<file path="config.mk">
export PLATFORM = ihp-sg13g2
export DESIGN_NAME = reg_file_bp_flat
export DESIGN_NICKNAME = d
export VERILOG_FILES = /design/src/rtl/reg_file_bp_pkg.sv /design/src/rtl/reg_file_bp_if.sv /design/src/rtl/reg_file_bp_scoreboard.sv /design/src/rtl/reg_file_bp.sv /design/src/flat_wrapper.sv
export SDC_FILE = /design/constraint.sdc
export NUM_CORES = 2
export LEC_CHECK = 0
export ABC_AREA = 1
export ABC_CLOCK_PERIOD_IN_PS = 1520
export BUFFER_PORTS_ARGS = -buffer_cell sg13g2_buf_4
export CORE_MARGIN = 17
export CORE_UTILIZATION = 48
export CTS_CLUSTER_DIAMETER = 100
export DETAILED_ROUTE_END_ITERATION = 10
export PLACE_DENSITY = 0.66
export SYNTH_ARGS = -nofsm -noshare
export SYNTH_HDL_FRONTEND = slang
export SYNTH_HIERARCHICAL = 1
export SYNTH_SLANG_ARGS = --single-unit
</file>
<file path="constraint.sdc">
create_clock -name clock -period 1.52 [get_ports clock]
set_input_delay 0.076 -clock clock [delete_from_list [all_inputs] [get_ports clock]]
set_output_delay 0.076 -clock clock [all_outputs]
set_load 0.02 [all_outputs]
</file>
<file path="src/rtl/reg_file_bp_pkg.sv">
// rv_regfile_pkg: shared constants and types for the integer register file.
//   XLEN_DEF / NREGS_DEF   default register width and register count
//   SP_INIT_DEF / GP_INIT_DEF reset values of x2 (sp) and x3 (gp)
//   reg_addr_t             register address type for the default NREGS
//   X0_ADDR                address of the hard-wired zero register
package rv_regfile_pkg;

  localparam int unsigned XLEN_DEF  = 32;
  localparam int unsigned NREGS_DEF = 32;
  localparam int unsigned AW_DEF    = $clog2(NREGS_DEF);

  localparam logic [31:0] SP_INIT_DEF = 32'h0000_2ffc;
  localparam logic [31:0] GP_INIT_DEF = 32'h0000_1800;

  typedef logic [AW_DEF-1:0] reg_addr_t;

  localparam reg_addr_t X0_ADDR = reg_addr_t'(0);

endpackage

</file>
<file path="src/rtl/reg_file_bp_if.sv">
// reg_file_bp_if: decode/writeback bus of the register file.
//   master  : pipeline side (drives read addresses, alloc, writeback, flush)
//   slave   : register file side (drives read data, ready bits, busy vector)
// Signals:
//   rd_addr  NUM_RD*AW    packed read addresses, port p at [p*AW +: AW]
//   rd_data  NUM_RD*XLEN  packed read data (combinational)
//   rd_ready NUM_RD       port p register has no outstanding write
//   alloc_en/alloc_addr   destination allocation from decode
//   wb_en/wb_addr/wb_data register update from writeback
//   flush                 clears all pending bits
//   busy_vec NREGS        registered pending vector
interface reg_file_bp_if #(
  parameter int unsigned XLEN   = 32,
  parameter int unsigned NREGS  = 32,
  parameter int unsigned NUM_RD = 2
);
  localparam int unsigned AW = $clog2(NREGS);

  logic [NUM_RD*AW-1:0]   rd_addr;
  logic [NUM_RD*XLEN-1:0] rd_data;
  logic [NUM_RD-1:0]      rd_ready;
  logic                   alloc_en;
  logic [AW-1:0]          alloc_addr;
  logic                   wb_en;
  logic [AW-1:0]          wb_addr;
  logic [XLEN-1:0]        wb_data;
  logic                   flush;
  logic [NREGS-1:0]       busy_vec;

  modport master (
    output rd_addr, alloc_en, alloc_addr, wb_en, wb_addr, wb_data, flush,
    input  rd_data, rd_ready, busy_vec
  );

  modport slave (
    input  rd_addr, alloc_en, alloc_addr, wb_en, wb_addr, wb_data, flush,
    output rd_data, rd_ready, busy_vec
  );

endinterface

</file>
<file path="src/rtl/reg_file_bp_scoreboard.sv">
// reg_scoreboard: pending-write tracker for the register file.
//   clock, rst            clock and synchronous active-high reset
//   alloc_en/alloc_addr   marks a destination register pending
//   wb_en/wb_addr         clears the pending bit of the written register
//   flush                 clears every pending bit
//   rd_addr               packed read addresses for the ready lookup
//   busy_vec              registered pending vector
//   rd_ready              per-port "operand safe to consume"
module reg_scoreboard
  import rv_regfile_pkg::*;
#(
  parameter int unsigned NREGS  = NREGS_DEF,
  parameter int unsigned NUM_RD = 2,
  localparam int unsigned AW    = $clog2(NREGS)
) (
  input  logic                 clock,
  input  logic                 rst,
  input  logic                 alloc_en_i,
  input  logic [AW-1:0]        alloc_addr_i,
  input  logic                 wb_en_i,
  input  logic [AW-1:0]        wb_addr_i,
  input  logic                 flush_i,
  input  logic [NUM_RD*AW-1:0] rd_addr_i,
  output logic [NREGS-1:0]     busy_vec_o,
  output logic [NUM_RD-1:0]    rd_ready_o
);

  localparam logic [AW-1:0] ZERO_A = AW'(X0_ADDR);

  logic [NREGS-1:0] busy_q;
  logic [NREGS-1:0] busy_d;

  // Next pending vector: flush beats alloc, alloc beats writeback (the
  // allocating instruction is the younger producer).
  always_comb begin
    busy_d = busy_q;
    if (flush_i) begin
      busy_d = '0;
    end else begin
      if (wb_en_i) begin
        busy_d[wb_addr_i] = 1'b0;
      end else begin
        busy_d = busy_d;
      end
      if (alloc_en_i && (alloc_addr_i != ZERO_A)) begin
        busy_d[alloc_addr_i] = 1'b1;
      end else begin
        busy_d = busy_d;
      end
    end
    busy_d[0] = 1'b0;
  end

  // Pending vector register.
  always_ff @(posedge clock) begin
    if (rst) begin
      busy_q <= '0;
    end else begin
      busy_q <= busy_d;
    end
  end

  assign busy_vec_o = busy_q;

  // A same-cycle writeback makes the operand available through the bypass.
  for (genvar p = 0; p < NUM_RD; p++) begin : g_ready
    logic [AW-1:0] ra_s;
    assign ra_s = rd_addr_i[p*AW +: AW];
    assign rd_ready_o[p] = (ra_s == ZERO_A) || !busy_q[ra_s] ||
                           (wb_en_i && (wb_addr_i == ra_s));
  end

endmodule

</file>
<file path="src/rtl/reg_file_bp.sv">
// reg_file_bp: integer register file with NUM_RD read ports, write-to-read
// bypass and a pending-write scoreboard.
//   clock, rst   clock and synchronous active-high reset
//   bus (slave)  decode/writeback bus, see reg_file_bp_if
module reg_file_bp
  import rv_regfile_pkg::*;
#(
  parameter int unsigned XLEN    = XLEN_DEF,
  parameter int unsigned NREGS   = NREGS_DEF,
  parameter int unsigned NUM_RD  = 2,
  parameter logic [XLEN-1:0] SP_INIT = XLEN'(SP_INIT_DEF),
  parameter logic [XLEN-1:0] GP_INIT = XLEN'(GP_INIT_DEF),
  localparam int unsigned AW     = $clog2(NREGS)
) (
  input  logic        clock,
  input  logic        rst,
  reg_file_bp_if.slave bus
);

  localparam logic [AW-1:0] ZERO_A = AW'(X0_ADDR);

  logic [XLEN-1:0] mem_q [NREGS];

  // Register array: reset image (sp/gp preset) and writeback port; x0 is
  // never written so it stays zero.
  always_ff @(posedge clock) begin
    if (rst) begin
      for (int i = 0; i < NREGS; i++) begin
        if (i == 2) begin
          mem_q[i] <= SP_INIT;
        end else if (i == 3) begin
          mem_q[i] <= GP_INIT;
        end else begin
          mem_q[i] <= '0;
        end
      end
    end else if (bus.wb_en && (bus.wb_addr != ZERO_A)) begin
      mem_q[bus.wb_addr] <= bus.wb_data;
    end
  end

  // Read muxes: a writeback to the same non-zero register is forwarded.
  for (genvar p = 0; p < NUM_RD; p++) begin : g_rd
    logic [AW-1:0] ra_s;
    assign ra_s = bus.rd_addr[p*AW +: AW];
    assign bus.rd_data[p*XLEN +: XLEN] =
        (ra_s == ZERO_A)                       ? '0 :
        (bus.wb_en && (bus.wb_addr == ra_s))   ? bus.wb_data :
                                                 mem_q[ra_s];
  end

  reg_scoreboard #(
    .NREGS  (NREGS),
    .NUM_RD (NUM_RD)
  ) u_sb (
    .clock        (clock),
    .rst          (rst),
    .alloc_en_i   (bus.alloc_en),
    .alloc_addr_i (bus.alloc_addr),
    .wb_en_i      (bus.wb_en),
    .wb_addr_i    (bus.wb_addr),
    .flush_i      (bus.flush),
    .rd_addr_i    (bus.rd_addr),
    .busy_vec_o   (bus.busy_vec),
    .rd_ready_o   (bus.rd_ready)
  );

endmodule
</file>
<file path="src/flat_wrapper.sv">
// flat-port wrapper written by rule: the top's interface ports become plain ports
module reg_file_bp_flat import rv_regfile_pkg::*;
#(
  parameter int unsigned XLEN    = XLEN_DEF,
  parameter int unsigned NREGS   = NREGS_DEF,
  parameter int unsigned NUM_RD  = 2,
  parameter logic [XLEN-1:0] SP_INIT = XLEN'(SP_INIT_DEF),
  parameter logic [XLEN-1:0] GP_INIT = XLEN'(GP_INIT_DEF),
  localparam int unsigned AW     = $clog2(NREGS)
)
  (clock, rst, bus_rd_addr, bus_alloc_en, bus_alloc_addr, bus_wb_en, bus_wb_addr, bus_wb_data, bus_flush, bus_rd_data, bus_rd_ready, bus_busy_vec);
  reg_file_bp_if #(.XLEN(XLEN), .NREGS(NREGS), .NUM_RD(NUM_RD)) bus_i ();
  input  logic clock;
  input  logic rst;
  input wire logic [$bits(bus_i.rd_addr)-1:0] bus_rd_addr;
  input wire logic [$bits(bus_i.alloc_en)-1:0] bus_alloc_en;
  input wire logic [$bits(bus_i.alloc_addr)-1:0] bus_alloc_addr;
  input wire logic [$bits(bus_i.wb_en)-1:0] bus_wb_en;
  input wire logic [$bits(bus_i.wb_addr)-1:0] bus_wb_addr;
  input wire logic [$bits(bus_i.wb_data)-1:0] bus_wb_data;
  input wire logic [$bits(bus_i.flush)-1:0] bus_flush;
  output wire logic [$bits(bus_i.rd_data)-1:0] bus_rd_data;
  output wire logic [$bits(bus_i.rd_ready)-1:0] bus_rd_ready;
  output wire logic [$bits(bus_i.busy_vec)-1:0] bus_busy_vec;
  assign bus_i.rd_addr = bus_rd_addr;
  assign bus_i.alloc_en = bus_alloc_en;
  assign bus_i.alloc_addr = bus_alloc_addr;
  assign bus_i.wb_en = bus_wb_en;
  assign bus_i.wb_addr = bus_wb_addr;
  assign bus_i.wb_data = bus_wb_data;
  assign bus_i.flush = bus_flush;
  assign bus_rd_data = bus_i.rd_data;
  assign bus_rd_ready = bus_i.rd_ready;
  assign bus_busy_vec = bus_i.busy_vec;
  reg_file_bp #(.XLEN(XLEN), .NREGS(NREGS), .NUM_RD(NUM_RD), .SP_INIT(SP_INIT), .GP_INIT(GP_INIT)) u_core (.clock(clock), .rst(rst), .bus(bus_i));
endmodule
</file>
After elaboration in Yosys (flattened, before gate mapping) --
Memory sizes are Yosys's and may differ from the RTL's. Cells that the tools add are included.
Cells by class: $lt $le $gt $ge 6, eq/ne operators 2, muxes and demuxes 23, bitwise gates (word level) 3, reduce and logical (&&, ||, !) cells 18
Operators by type and width (count):
- $mux 32 | 8
- $and 32x32->32 | 1
- $not 32->32 | 1
- $or 32x32->32 | 1
- $reduce_or 32->1 | 1
- $lt 5x6->1 const B | 4
- $bmux 1 s5 | 2
- $demux 1 s5 | 2
- $eq 5x5->1 | 2
- $ge 5x1->1 const B | 2
- $logic_not 5->1 | 2
- $mux 1 | 10
- $reduce_bool 5->1 | 2
- $logic_and 1x1->1 | 6
- $mux 5 | 1
- $logic_or 1x1->1 | 4
- $logic_not 1->1 | 2
- $reduce_or 2->1 | 1
Storage, ports and cells: flip-flop bits (word level) 32, bits in writable memories 1024, input port bits 57, output and inout port bits 98, word-level logic and storage cells 55, memories kept 1
Memories:
- u_core.mem_q | depth 32, width 32, read ports 2, clocked after Yosys merged registers in 0, wr ports 32, RTL line reg_file_bp.sv:22 | logic [XLEN-1:0] mem_q [NREGS];

Depth between registers and ports, before layout --
word-level depth 10, depth in mapped cells 15, depth with buffers taken out 11

Cells and area by module --
Netlist, hierarchy kept.
Modules (own cells, without submodules):
- reg_file_bp | instances 1, cells an instance 7843, area each 110387.0 um^2
- reg_scoreboard | instances 1, cells an instance 377, area each 4529.6 um^2

Worst setup path before layout --
Ideal clock, no wire load.
kind input -> output, from in bus_rd_addr[7], to out bus_rd_data[36], arrival 1028 ps, required time 1444 ps, setup slack 416 ps, stages on the path 13, path buffers 6, cells stage by stage buf_16 > inv_4 > buf_16 > nor2_2 > buf_8 > buf_16 > buf_16 > buf_8 > a22oi_1 > a21oi_1 > nand2b_1 > nand3_1 > a21oi_1
On the way: cells in the longest elaborated chain, start to end 4, elaborated cells on any way between the ends 6, those cells by class eq/ne (1); mux (2); reduce/logical (2); memory (1)
Ends and longest elaborated chain:
- start, declared | RTL line flat_wrapper.sv:15 | input wire logic [$bits(bus_i.rd_addr)-1:0] bus_rd_addr;
- branches (longest 3 deep; another with $mem_v2 32x32)
- $mux 32 (*) | RTL line reg_file_bp.sv:47 | (ra_s == ZERO_A) ? '0 :
- end, declared | RTL line flat_wrapper.sv:22 | output wire logic [$bits(bus_i.rd_data)-1:0] bus_rd_data;
Every way passes the cells marked *.

Worst setup path after layout --
from in bus_rd_addr[0], to out bus_rd_data[10]
The elaborated chain is that of the path after synthesis.

==> run summary <==
Outcome - complete, but fails checks
Failing checks - fanout limit, setup timing
Mean area per synthesized cell - 14.0 um^2
Die footprint - 274000 um^2
WL Metal2 - 165 mm
Drt drc - 0
Critical-path top delay cell - nor2_1
Via/cell ratio - 6.55
Area Overhead vs Synth - 26.7%
Clock root cell - buf_16
CP required - 1440 ps
Critical path's largest stage delay - 200 ps
Sinks on Clock Net - 1023
Final Max Slew Viols - 0
RR Endpoint - u_core/mem_q[27][28]
Critical R2R Launch - u_core/mem_q[27][28]
Multi-input gate area - 51600 um^2
DRT antenna net count - 0
Clk Latency, worst-skew pair - 420 ps
Die W - 523 um
R2r worst-path depth - 19
Setup TNS - -2750 ps
Max Fclk - 0.599 GHz
Post-synthesis cell count - 8220
Final nets - 10591
Pin count of the biggest net entering global routing - 17
CP endpoint kind - primary output
Maxcap violations - 0
Cell chain of the critical path - buf_4 -> buf_1 -> buf_8 -> buf_4 -> buf_1 -> o21ai_1 -> a21oi_1 -> o21ai_1 -> nor2_1 -> nand2_1 -> nand2_2 -> a21oi_2 -> buf_8
Vias in the first global route - 63796
Synthesized cell area - 115000 um^2
Post-synthesis sequential area ratio - 43.6%
Most frequent cells in the layout - nand2_1, o21ai_1, tiehi, buf_1, dfrbpq_1
Setup Crit Path Kind - in -> out
Final setup vio count - 53
Synth Register Bits - 1023
Well tap count - 0
CTS max path bufs - 4
Min Clock Period, post-route - 1670 ps
Most area-hungry cell type in the Yosys netlist - dfrbpq_1
H-tree levels - 5
Final Hold Viols - 0
CP bufs+invs - 6
Final wirelength - 391 mm
Fill cells - 12609
FF/Latch Area - 50700 um^2
Power Total - 70.4 mW
Top-level port count - 155
Die height - 523 um
Final instance area - 146000 um^2
Rel. slew slack - 81.8%
CP max FO - 8
Top Layer Used - Metal5
Worst slew pin tran - 457 ps
Total GRT Usage - 17.7%
Initial antenna violation count - 0
Worst-path clk slew - 30 ps
Worst hold slack - 107 ps
Unrepaired setup endpoints after global routing - true
Pins over their fanout limit - 2
Buffers on Ports - 153
Netlist cell types - 36
Hold-critical path depth - 3
Pwr dens - 484 nW/um^2
Grt total ovfl - 0
Core Util, Final - 61.6%
Area of the core - 236000 um^2
Hold Crit Endpoint - u_core/mem_q[23][15]
Period utilisation layout - 110%
Yosys top cell area share - 43.6%
CP arrival - 1590 ps
Hold_sp - bus_wb_data[15]
First-pass GRT wire length - 542 mm
Top cells by area, synth - dfrbpq_1, o21ai_1, nand2_1, a21oi_1, buf_8
Worst Hold Class - in -> reg
DP HPWL - 304 mm
Maximum VDD drop - 20.3 mV
Share of layout cells above drive strength 1 - 22.4%
First DRT Iteration DRCs - 7199
Wire length on Metal4 - 45.7 mm
Detail Route Metal3 WL - 176 mm
Gpl congestion - 0.600
CP Launch Type - input pin
CTS tree - built
Worst reg2reg setup slack - -50 ps
Initial Util - 48.6%
Crit path max-delay family - buffers and inverters
Commonest non-fill, non-tap cell in the layout - nand2_1
Worst Slack Setup Final - -148 ps
Routed len/inst - 37.1 um
Worst Setup SP - bus_rd_addr[0]
P_leak - 6650 nW
Vias - 68983
Clock skew - 0 ps
Cell Area, Placed - 131000 um^2
1st-pass router iterations - 6
Rows - 128
CTS Buf Count - 178
Yosys warning count - 5
## flip-flops by register name (all words and copies together), names as in the netlist
signal,count
u_core/u_sb/busy_vec_o,31
u_core/mem_q,992
## power by group
group	internal, mW	switching, mW	total (mW)
logic	2.74	4.72	7.46
registers	36.7	0.105	36.8
clock network	17.2	8.98	26.1
total	56.6	13.8	70.4
## worst register-to-register path, stage by stage, from the launching register on
cell and delay, ps:
dfrbpq_2 190, buf_1 70, buf_1 60, buf_1 70, buf_1 70, buf_1 70
buf_1 70, buf_1 70, buf_1 60, buf_1 60, buf_1 70, buf_1 70
buf_1 70, buf_1 60, buf_1 60, buf_1 60, buf_1 70, buf_1 70
nand2_1 50, o21ai_1 50
## worst max-delay path by stage
stage	to	slack [ps]	cells after the start
finish	bus_rd_data[10]	-150	13
global route	bus_rd_data[58]	-310	10
CTS	bus_rd_data[44]	-290	11
detailed placement	bus_rd_data[35]	-510	14
global placement	bus_rd_data[35]	-500	15
floorplan	bus_rd_data[36]	420	13
## metal layers
metal   track usage [%]  up-vias
Metal1                -    31552
Metal2             39.7    32146
Metal3             29.3     5042
Metal4             2.56      243
Metal5            0.422        -
## cell families after synthesis
kind of cell,share of synthesized area [%]
AND/OR/NAND/NOR,21.5
buffers and inverters,13.6
XOR/XNOR,0.114
AO/OA/AOI/OAI,21.1
multiplexers,0.0789
other,0.0189
flip-flops,43.6
## cells in the mapped netlist (all sizes together)
| library cell | n |
|---|---|
| tielo | 1 |
| tiehi | 2 |
| a22oi | 148 |
| o21ai | 1654 |
| nand4 | 14 |
| and3 | 3 |
| or2 | 1 |
| a221oi | 1 |
| nor2 | 257 |
| a21o | 11 |
| and2 | 3 |
| mux2 | 5 |
| nand3b | 5 |
| inv | 610 |
| nand3 | 558 |
| nand2b | 251 |
| dfrbpq | 1023 |
| nor2b | 37 |
| nand2 | 1967 |
| a21oi | 819 |
| xor2 | 6 |
| buf | 806 |
| nor3 | 35 |
| xnor2 | 3 |
## what timing repair did
action                                  CTS  global route
hold endpoints to repair                 86             2
resized for setup                       862           366
setup buffers                           100            75
hold buffers                             33             1
pin swaps                               317           284
endpoints found under the setup margin   66            68
## layout make-up
| class | instances | area share (%) |
|---|---|---|
| Timing Repair Buffer | 1919 | 16.4 |
| Multi-Input combinational cell | 5778 | 35.4 |
| Clock buffer | 179 | 5.57 |
| Clock inverter | 5 | 0.0237 |
| Tie cell | 1024 | 5.10 |
| Inverter | 610 | 2.70 |
| Antenna cell | 1 | 0.00374 |
| Sequential cell | 1023 | 34.8 |
## stage by stage
| step | setup slack (ps) | std cells |
|---|---|---|
| global route | -315 | 10538 |
| CTS | -293 | 10469 |
| detailed placement | -511 | 10182 |
| floorplan | 416 | 9241 |
| finish | -148 | 10539 |
| global placement | -498 | 10175 |
No activity file was read; power rests on OpenSTA's default activity.
